$ cat src/rtl/pc_sequencer.sv
// Next-PC controller: boot hold, redirects, stall buffering, halt/resume.
// Optional exception redirect enabled by defining PCSEQ_EXCEPTION_EN.
module pc_sequencer #(
    parameter logic [31:0] RESET_VECTOR = 32'h0000_0000,
    parameter int unsigned BOOT_CYCLES  = 2,
    parameter logic [31:0] EXC_VECTOR   = 32'h0000_0080
) (
    input  logic        clk,
    input  logic        rst_n,
    input  logic [31:0] pc_current,
    input  logic        stall,
    input  logic        branch_taken,
    input  logic [31:0] branch_target,
    input  logic        jump,
    input  logic [31:0] jump_target,
    input  logic        halt,
    input  logic        resume,
`ifdef PCSEQ_EXCEPTION_EN
    input  logic        exc_req,
`endif
    output logic        pc_enable,
    output logic [31:0] pc_next,
    output logic        flush,
    output logic        halted
);

    typedef enum logic [1:0] {
        BOOT = 2'd0,
        RUN  = 2'd1,
        HALT = 2'd2
    } state_t;

    localparam logic [3:0] BOOT_LAST = 4'(BOOT_CYCLES - 1);

    state_t      state, state_d;
    logic [3:0]  cnt, cnt_d;
    logic        pend_valid, pend_valid_d;
    logic [31:0] pend_target, pend_target_d;

    logic        redir_valid;
    logic [31:0] redir_target;
    logic [31:0] seq_pc;
    logic [31:0] nxt_raw;

    assign seq_pc = pc_current + 32'd4;

    always_comb begin
        redir_valid  = 1'b0;
        redir_target = seq_pc;
`ifdef PCSEQ_EXCEPTION_EN
        if (exc_req) begin
            redir_valid  = 1'b1;
            redir_target = EXC_VECTOR;
        end else
`endif
        if (jump) begin
            redir_valid  = 1'b1;
            redir_target = jump_target;
        end else if (branch_taken) begin
            redir_valid  = 1'b1;
            redir_target = branch_target;
        end
    end

    always_comb begin
        pc_enable     = 1'b0;
        flush         = 1'b0;
        nxt_raw       = seq_pc;
        state_d       = state;
        cnt_d         = cnt;
        pend_valid_d  = pend_valid;
        pend_target_d = pend_target;
        unique case (state)
            BOOT: begin
                flush   = 1'b1;
                nxt_raw = RESET_VECTOR;
                cnt_d   = cnt + 4'd1;
                if (cnt == BOOT_LAST) begin
                    pc_enable = 1'b1;
                    state_d   = RUN;
                    cnt_d     = 4'd0;
                end
            end
            RUN: begin
                if (stall) begin
                    if (redir_valid) begin
                        pend_valid_d  = 1'b1;
                        pend_target_d = redir_target;
                    end
                end else if (redir_valid) begin
                    // A fresh redirect supersedes any older buffered one
                    pc_enable    = 1'b1;
                    flush        = 1'b1;
                    nxt_raw      = redir_target;
                    pend_valid_d = 1'b0;
                end else if (pend_valid) begin
                    pc_enable    = 1'b1;
                    flush        = 1'b1;
                    nxt_raw      = pend_target;
                    pend_valid_d = 1'b0;
                end else if (halt) begin
                    state_d = HALT;
                end else begin
                    pc_enable = 1'b1;
                end
            end
            HALT: begin
`ifdef PCSEQ_EXCEPTION_EN
                if (exc_req) begin
                    pc_enable    = 1'b1;
                    flush        = 1'b1;
                    nxt_raw      = EXC_VECTOR;
                    pend_valid_d = 1'b0;
                    state_d      = RUN;
                end else
`endif
                if (resume) begin
                    state_d = RUN;
                end
            end
            default: begin
                state_d = BOOT;
                cnt_d   = 4'd0;
            end
        endcase
    end

    assign pc_next = {nxt_raw[31:2], 2'b00};
    assign halted  = (state == HALT);

    // Falling edge so the PC register samples our outputs on the same edge
    always_ff @(negedge clk or negedge rst_n) begin
        if (!rst_n) begin
            state       <= BOOT;
            cnt         <= 4'd0;
            pend_valid  <= 1'b0;
            pend_target <= 32'd0;
        end else begin
            state       <= state_d;
            cnt         <= cnt_d;
            pend_valid  <= pend_valid_d;
            pend_target <= pend_target_d;
        end
    end

endmodule

$ cat config.mk
export PLATFORM = asap7
export DESIGN_NAME = pc_sequencer
export DESIGN_NICKNAME = d
export VERILOG_FILES = /design/src/rtl/pc_sequencer.sv
export SDC_FILE = /design/constraint.sdc
export NUM_CORES = 1
export LEC_CHECK = 0
export BUFFER_PORTS_ARGS = -buffer_cell BUFx2_ASAP7_75t_R
export CELL_PAD_IN_SITES_DETAIL_PLACEMENT = 0
export CELL_PAD_IN_SITES_GLOBAL_PLACEMENT = 1
export CORE_UTILIZATION = 40
export CORNER = WC
export CTS_CLUSTER_SIZE = 8
export DETAILED_ROUTE_END_ITERATION = 16
export PLACE_DENSITY_LB_ADDON = 0.1
export SKIP_CTS_REPAIR_TIMING = 1
export SLEW_MARGIN = 0
export SYNTH_ARGS = -nofsm -noshare
export SYNTH_HDL_FRONTEND = slang
export SYNTH_SLANG_ARGS = --single-unit
$ cat constraint.sdc
# times in ps, capacitances in fF
create_clock -name clk -period 590 [get_ports clk]
set_input_delay 59 -clock clk [delete_from_list [all_inputs] [get_ports clk]]
set_output_delay 59 -clock clk [all_outputs]
set_load 5 [all_outputs]
==> run metrics, run 1 <==
crit-path cells=INVx3 > AND2x6 > AO222x2 > AO32x1 > BUFx3; Worst-Skew Late Latency=approximately 110 ps; CTS tree=built; final hold violations=0; Setup crit end kind=output pin; htree depth=2; critical path type=reg -> out; cell taking the most area after synthesis=DFFASRHQNx1; n_diodes=0; Pre-antenna DRT Iters=4; chip width=13.57 um; Vias/cell=approximately 7.3; share of the synthesized area in the top cell type=0.2619; post-route cell area=just over 70 um2; CP startpoint kind=flop; Final Non-Filler Cells=between 700 and 800; area grow syn2layout=34.20%; ratio of cells with drive above 1 in the final layout=0.4954; Vias=~5,300; initial core utilization=0.4106; DRC violations left=0; synth unique cells=36; Pwr Density=about 5400 nW/um2; vias in the first global route=a little under 5,000; post-DR wirelength/cell=2.159 um; clock root buffer=BUFx4; Port Buf Inserts=between 100 and 150; Slew headroom=0.5534; DR iter-0 viols=between 100 and 150; # Max-Cap Violations=0; path type of the worst min-delay path=reg -> reg; pre-CTS WS=-109.4 ps; violated checks=setup timing; global-route wire length before repair=between 2000 and 2500 um; clk sinks=37; DP Area=between 60 and 70 um2; PnR worst setup slack=-219.3 ps; maximum vdd drop=around 1700 uV; CP max FO=12; largest net degree at the start of global routing=32; Lkg Pwr=around 750 nW; Core Region=130.4 um2; FF+latch count, synth=37; ys async rst share=1.000; total track usage=0.1014; Setup Skew=roughly 6.7 ps; row cnt=42; area of the die=about 180 um2; prevailing post-synth register cell=DFFASRHQNx1; grt total ovfl=0; Die Height=13.57 um; leading post-synthesis cells by cell area=DFFASRHQNx1, BUFx2, AO32x1, AO222x2, AO221x1; CTS Buffer Depth=2; final net count=about 750; synthesized area=about 54 um2; status=finished, violations left; antenna viol nets, final=0; RSZ-0062 raised after global routing=true; post-DP HPWL=between 1000 and 1500 um; Final setup viols=33; Critical Path RT=about 530 ps; critical path's slowest cell=DFFASRHQNx1; Reg clk slew, reported paths=between 15 and 20 ps; Seq/Total Area, Yosys=0.2619; gpl congestion=between 0.5 and 0.6; DRT Wirelength=between 1500 and 2000 um; slowest stage delay, CP=between 100 and 150 ps; WP data arrival=around 750 ps; I/O pin count=138; total CTS buffers=5; worst slew pin tran=approximately 140 ps; YS warnings=1; max-slew violations=0; Cells after Synth=between 400 and 500; Post-Place Cells=685; mean area per synthesized cell=0.1257 um2
-- state kept, by name, summed over array words and instances, names as in the netlist --
name         flops
cnt              4
pend_target     30
pend_valid       1
state            2
-- layer usage --
metal,vias up,wire [um],GRT usage
M7,-,0,0
M1,1953,-,-
M5,0,85,0.04065
M4,96,216,0.03604
M6,0,0,0
M3,469,688,0.1819
M2,2824,585,0.2421
-- cell families after synthesis --
kind of cell,count (synthesis),share of synthesized area
AO/OA/AOI/OAI,135,0.3139
XOR/XNOR,29,0.08984
buffers and inverters,114,0.1386
flip-flops,37,0.2619
other,2,0.001634
AND/OR/NAND/NOR,109,0.1941
-- cell usage after synthesis, types with 16 or more instances --
| cell type | instances |
|---|---|
| DFFASRHQNx1 | 37 |
| BUFx3 | 16 |
| AO32x1 | 32 |
| AO21x1 | 17 |
| OA21x2 | 24 |
| AO222x2 | 18 |
| BUFx2 | 52 |
| OR3x1 | 23 |
| AND3x1 | 20 |
| AND2x2 | 16 |
| INVx1 | 43 |
| AO221x1 | 17 |
-- critical path: cells and delay by family, from the launching register on --
family	cells	cell delay (ps)
AO/OA/AOI/OAI	2	121
flip-flops	1	108
buffers and inverters	2	65
AND/OR/NAND/NOR	1	49
-- metrics by stage --
step	power, mW	utilization	setup TNS [ps]	hold WS, ps
final	0.3870	0.5510	-6790	87.02
after global routing	0.4035	0.5510	-7282	90.85
after CTS	0.3783	0.5437	-7080	86.56
after detailed placement	0.3303	0.5263	-5049	85.13
after global placement	0.3289	0.5263	-5025	86.31
after floorplan	0.2885	-	-3275	78.61
-- cell type report --
cell class,instances,area (um2)
sequential,37,14.03
tap,84,2.449
clock inverter,40,1.808
tie,39,1.706
multi-input combinational,274,32.51
inverter,43,2.100
timing repair buffer,208,16.75
fill,787,58.57
clock buffer,5,0.5103
-- cells in the final DEF (no fill, tap or decap), drive strengths merged, types with 18 or more instances in the layout --
master / count
BUF: 213
INV: 83
DFFASRHQN: 37
TIEHI: 37
AO32: 32
OA21: 24
OR3: 23
AND3: 20
XOR2: 20
AO222: 18
-- worst paths after layout --
| check | start | end | slack [ps] | cells past startpoint |
|---|---|---|---|---|
| max | pend_valid | pc_next[8] | -219 | 5 |
| max in group asynchronous | rst_n | state[0] | 236 | 2 |
| max reg2reg | state[1] | pend_target[30] | 171 | 7 |
| min | pend_target[11] | pend_target[11] | 87 | 1 |
| min in group asynchronous | rst_n | pend_target[24] | 249 | 1 |
| min reg2reg | pend_target[11] | pend_target[11] | 87 | 1 |
-- power breakdown --
| group | internal (mW) | switching, mW |
|---|---|---|
| clock | 0.0222 | 0.0361 |
| combinational | 0.110 | 0.115 |
| sequential | 0.0923 | 0.0104 |
Power figures use the tool's default switching activity.
==> inputs of run 2 (changes only) <==
--- a/config.mk
+++ b/config.mk
@@ -6,6 +6,7 @@
 export NUM_CORES = 1
 export LEC_CHECK = 0
 export BUFFER_PORTS_ARGS = -buffer_cell BUFx2_ASAP7_75t_R
+export CAP_MARGIN = 0
 export CELL_PAD_IN_SITES_DETAIL_PLACEMENT = 0
 export CELL_PAD_IN_SITES_GLOBAL_PLACEMENT = 1
 export CORE_UTILIZATION = 40
@@ -13,6 +14,7 @@
 export CTS_CLUSTER_SIZE = 8
 export DETAILED_ROUTE_END_ITERATION = 16
 export PLACE_DENSITY_LB_ADDON = 0.1
+export SETUP_SLACK_MARGIN = 20.0
 export SKIP_CTS_REPAIR_TIMING = 1
 export SLEW_MARGIN = 0
 export SYNTH_ARGS = -nofsm -noshare
==> run 2 against run 1 <==
The run still ends with setup timing unresolved; first-iteration DRC count increased by 60%; register-to-register slack got worse by 23 ps; count of clock-buffer cells in the layout increased by 2; routed wire length increased by 1.9%; combinational power increased by 4%; power increased by 4.9%; setup slack got worse by 6.7 ps; final area increased by 2.3%; flip-flop and latch count unchanged; utilization increased by 1.3 points; cell count increased by 2.1%; sequential power about the same.
==> run metrics, run 2 (same netlist as run 1, synthesis figures left out) <==
CP startpoint kind=flop; I/O pin count=138 (unchanged); Largest register FFs=30 (unchanged); gpl congestion=0.5694 (+4.6%); reg-to-reg slack, setup=148 ps (-23 ps); DR iter-0 viols=170 (+60%); initial core utilization=0.4106 (unchanged); total CTS buffers=5 (unchanged); critical path type=reg -> out; Critical R2R Launch=state[1]; ratio of cells with drive above 1 in the final layout=0.5144 (+0.01902); routed length on M3=674 um (-2.0%); # Max-Cap Violations=0 (unchanged); DRT Wirelength=1606 um (+1.9%); post-DR wirelength/cell=2.156 um (-0.15%); vias in the first global route=5,030 (+1.5%); CTS Buffer Depth=2 (unchanged); antenna viol nets, final=0 (unchanged); WP data arrival=757 ps (+7 ps); clk sinks=37 (unchanged); path type of the worst min-delay path=reg -> reg; Critical Path RT=531 ps (about the same); n_diodes=0 (unchanged); Vias=5,354 (+0.22%); crit-path cells=INVx3 > AND2x6 > AO222x2 > AO32x1 > BUFx3; Slew headroom=0.5398 (-0.01363); largest net degree at the start of global routing=32 (unchanged); Worst Setup SP=pend_valid; PnR worst setup slack=-226.1 ps (-6.727 ps); clock root buffer=BUFx4; routed wl M4=229 um (+6.0%); area of the die=184.1 um2 (unchanged); chip width=13.57 um (unchanged); reg2reg end=pend_target[24]; GR Util M4=0.03735 (+0.001318); maximum vdd drop=2053 uV (+20%); RSZ-0062 raised after global routing=true; Reg clk slew, reported paths=18 ps (about the same); critical path's slowest cell=DFFASRHQNx1; Pwr Density=5524 nW/um2 (+2.6%); CP max FO=12 (unchanged); Pre-antenna DRT Iters=4 (unchanged); M2 global-route usage=0.2541 (+0.01203); M3 Resource Use GR=0.1785 (-0.003381); Setup crit end kind=output pin; Lkg Pwr=779.9 nW (+3.9%); htree depth=2 (unchanged); CTS tree=built; Final setup viols=33 (unchanged); Port Buf Inserts=129 (unchanged); slowest stage delay, CP=112 ps (+4 ps); violated checks=setup timing; Largest Register=pend_target; final hold violations=0 (unchanged); # fillers=756 (-3.9%); top flop regs=pend_target x30, cnt x4, state x2; worst slew pin tran=147.3 ps (+4.360 ps); total track usage=0.1032 (+0.001783); grt total ovfl=0 (unchanged); status=finished, violations left; Vias/cell=7.187 (-1.8%); Reg2Reg Depth=8 (+1); post-route core utilization=0.5636 (+0.01263); area grow syn2layout=37.27%; global route hottest layer=M2; post-DP HPWL=1253 um (+1.4%); register area=14.03 um2 (unchanged); Die Height=13.57 um (unchanged); commonest non-fill, non-tap cell in the layout=BUFx2; Worst-Skew Late Latency=111 ps (about the same); Setup Skew=7.178 ps (+0.4672 ps); DRC violations left=0 (unchanged); max-slew violations=0 (unchanged); worst setup path end=pc_next[17]; global-route wire length before repair=2410 um (+2.2%); Routed M2 length=610 um (+4.3%); Core Region=130.4 um2 (unchanged); final net count=763 (+2.0%); most frequent cells in the layout=BUFx2, INVx1, DFFASRHQNx1, TIEHIx1, BUFx3; multi-input logic area=32.53 um2 (about the same); row cnt=42 (unchanged); Total Negative Setup Slacks=-7075 ps (-285.3 ps)
==> run 2: cell types whose count changed in the layout (fill, tap and decap cells not counted) <==
cell	before	now
BUFx2	155	171
AO21x2	2	3
BUFx5	2	1
BUFx3	38	34
BUFx10	0	2
INVx2	3	5
AO21x1	15	14
BUFx6f	13	17
INVx1	76	72
==> run 2: worst max-delay path: cells and delay by family (launching register included) <==
family	cells	cell delay, ps
buf+inv	2	69
flops	1	112
simple gates	1	50
compound gates	2	119
==> run 2: through the flow <==
stage          power (mW)  cells  hold WS [ps]  setup WS [ps]  instance area [um2]
2_1_floorplan      0.2890    463         78.61         -95.99                56.88
3_3_place_gp       0.3307    692         103.1         -110.2                69.11
3_5_place_dp       0.3323    692         104.8         -112.7                69.11
4_1_cts            0.3900    736         104.6         -231.6                71.68
5_1_grt            0.4239    745         109.1         -240.0                73.51
6_report           0.4060    745         104.3         -226.1                73.51
==> run 2: area by class of cell <==
type | instances | area share
Tap cell | 84 | 0.03332
Tie cell | 39 | 0.02321
Clock inverter | 38 | 0.02301
Sequential cell | 37 | 0.1908
Inverter | 43 | 0.02935
Timing Repair Buffer | 223 | 0.2453
Clock buffer | 7 | 0.01250
Multi-Input combinational cell | 274 | 0.4425
==> run 2: power by group <==
| group | internal, mW | total, mW | switching, mW |
|---|---|---|---|
| combinational | 0.116 | 0.236 | 0.118 |
| clock | 0.0324 | 0.0678 | 0.0354 |
| sequential | 0.0923 | 0.103 | 0.0103 |
==> run 2: layer usage <==
layer  part of all wire  up-vias
M1                    -     1981
M2                 0.38     2815
M3                 0.42      457
M4                 0.14      101
M5                0.057        0
M6                    0        0
M7                    0        -
==> run 2: worst min-delay path by stage <==
stage	slack, ps	cells past startpoint	endpoint	start
floorplan	79	1	pend_target[2]	pend_target[2]
global placement	103	2	pend_target[29]	pend_target[29]
detailed placement	105	2	pend_target[29]	pend_target[29]
CTS	105	2	pend_target[29]	pend_target[29]
global route	109	2	pend_target[24]	pend_target[24]
finish	104	2	pend_target[29]	pend_target[29]
==> inputs of run 3 (changes only) <==
--- a/config.mk
+++ b/config.mk
@@ -9,7 +9,7 @@
 export CAP_MARGIN = 0
 export CELL_PAD_IN_SITES_DETAIL_PLACEMENT = 0
 export CELL_PAD_IN_SITES_GLOBAL_PLACEMENT = 1
-export CORE_UTILIZATION = 40
+export CORE_UTILIZATION = 29
 export CORNER = WC
 export CTS_CLUSTER_SIZE = 8
 export DETAILED_ROUTE_END_ITERATION = 16
==> run 3 against run 2 <==
The flow still finishes with violations (setup timing); clock power increased by 1%; largest cell class unchanged; die area increased by 32%; power decreased by 0.56%; largest power group unchanged; via count about the same; global-route usage decreased by 1.8 points; worst hold slack improved by 0.79 ps; cell count increased by 1.2%; utilization decreased by 16 points.
==> run metrics, run 3 (same netlist as run 1, synthesis figures left out) <==
vias in the first global route=5,062 (+0.64%); CTS Buffer Depth=2 (unchanged); # fillers=1,022 (+35%); pre-CTS WS=-109.2 ps (+3.483 ps); antenna viol nets, final=0 (unchanged); maximum vdd drop=1301 uV (-37%); most frequent cells in the layout=BUFx2, INVx1, DFFASRHQNx1, TIEHIx1, BUFx3; worst setup path end=pc_next[19]; CP startpoint kind=flop; htree depth=2 (unchanged); total CTS buffers=5 (unchanged); worst slew pin tran=151.3 ps (+4.020 ps); total power=0.4038 mW (-0.56%); Total Negative Setup Slacks=-6911 ps (+164.3 ps); Worst Setup SP=pend_valid; DRT Wirelength=1754 um (+9.2%); critical path type=reg -> out; Vias=5,349 (-0.093%); post-DR wirelength/cell=2.326 um (+7.9%); area grow syn2layout=36.62%; reg2reg end=pend_target[17]; grt total ovfl=0 (unchanged); PnR worst setup slack=-219.8 ps (+6.276 ps); multi-input logic area=32.51 um2 (about the same); DP Area=69.52 um2 (+0.59%); post-route cell area=73.16 um2 (-0.48%); ratio of cells with drive above 1 in the final layout=0.5061 (-0.008256); CTS tree=built; Largest Register=pend_target; CP max FO=12 (unchanged); Worst-Skew Late Latency=112 ps (about the same); top flop regs=pend_target x30, cnt x4, state x2; worst hold slack=105.1 ps (+0.7940 ps); Core Region=183.0 um2 (+40%); violated checks=setup timing; clock root buffer=BUFx4; row cnt=50 (+19%); post-route core utilization=0.3998 (-0.1638); critical path's slowest cell=DFFASRHQNx1; Final Non-Filler Cells=754 (+1.2%); Critical R2R Launch=state[1]; commonest non-fill, non-tap cell in the layout=BUFx2; Port Buf Inserts=129 (unchanged); Final setup viols=33 (unchanged); DR iter-0 viols=137 (-19%); slowest stage delay, CP=106 ps (-5 ps); path type of the worst min-delay path=reg -> reg; status=finished, violations left; WP data arrival=751 ps (-6 ps); global-route wire length before repair=2611 um (+8.3%); Critical Path RT=531 ps (about the same); DRC violations left=0 (unchanged); max-slew violations=0 (unchanged); register area=14.03 um2 (unchanged); post-DP HPWL=1369 um (+9.3%); Reg clk slew, reported paths=18 ps (about the same); Setup crit end kind=output pin; total track usage=0.08469 (-0.01847); RSZ-0062 raised after global routing=true; final net count=756 (-0.92%); Slew headroom=0.5272 (-0.01256); final hold violations=0 (unchanged); Pwr Density=5519 nW/um2 (about the same); initial core utilization=0.2927 (-0.1179); gpl congestion=0.5540 (-2.7%); Pre-antenna DRT Iters=4 (unchanged); Die Height=15.59 um (+15%); Vias/cell=7.094 (-1.3%); Post-Place Cells=707 (+2.2%); I/O pin count=138 (unchanged); largest net degree at the start of global routing=38 (+19%); Reg2Reg Depth=7 (-1); crit-path cells=INVx3 > AND2x6 > AO222x2 > AO32x1 > BUFx3; Setup Skew=6.474 ps (-0.7043 ps); Lkg Pwr=763.1 nW (-2.2%); n_diodes=0 (unchanged); # Max-Cap Violations=0 (unchanged); chip width=15.59 um (+15%); clk sinks=37 (unchanged); area of the die=243.0 um2 (+32%); reg-to-reg slack, setup=164 ps (+16 ps); Largest register FFs=30 (unchanged)
-- run 3: changes by cell type in the layout (fill, tap and decap cells not counted), sizes merged --
cell,change
BUF,-7
-- run 3: cell type report --
type | count | area share
Multi-Input combinational cell | 274 | 0.4444
Timing Repair Buffer | 216 | 0.2360
Sequential cell | 37 | 0.1917
Tap cell | 100 | 0.03986
Inverter | 43 | 0.02910
Tie cell | 39 | 0.02332
Clock inverter | 38 | 0.02312
Clock buffer | 7 | 0.01255
-- run 3: routing by layer --
metal  wire length [um]  global-route usage  part of all wire  vias up
M6                    0                   0                 0        0
M4                  182             0.03284              0.10       97
M7                    0                   0                 0        -
M3                  734              0.1458              0.42      388
M2                  752              0.2073              0.43     2899
M5                   84             0.03264             0.048        0
M1                    -                   -                 -     1965
-- run 3: worst min-delay path by stage --
stage                          startpoint              end  slack (ps)  cells after the start
final                     pend_target[24]  pend_target[24]         105                      2
after global routing      pend_target[30]  pend_target[30]         106                      2
after CTS                 pend_target[30]  pend_target[30]         105                      2
after detailed placement  pend_target[30]  pend_target[30]         105                      2
after global placement    pend_target[29]  pend_target[29]         104                      2
after floorplan            pend_target[2]   pend_target[2]          79                      1
-- run 3: power breakdown --
group | leakage, nW | switching [mW] | internal, mW
clock network | 30.9 | 0.0362 | 0.0324
registers | 92.8 | 0.0102 | 0.0923
logic | 639 | 0.118 | 0.114
total | 763 | 0.165 | 0.238
-- run 3: worst max-delay path, delay by kind of cell (launching register included) --
kind,cells,cell delay (ps)
AO/OA/AOI/OAI,2,120
buffers and inverters,2,65
flip-flops,1,106
AND/OR/NAND/NOR,1,49
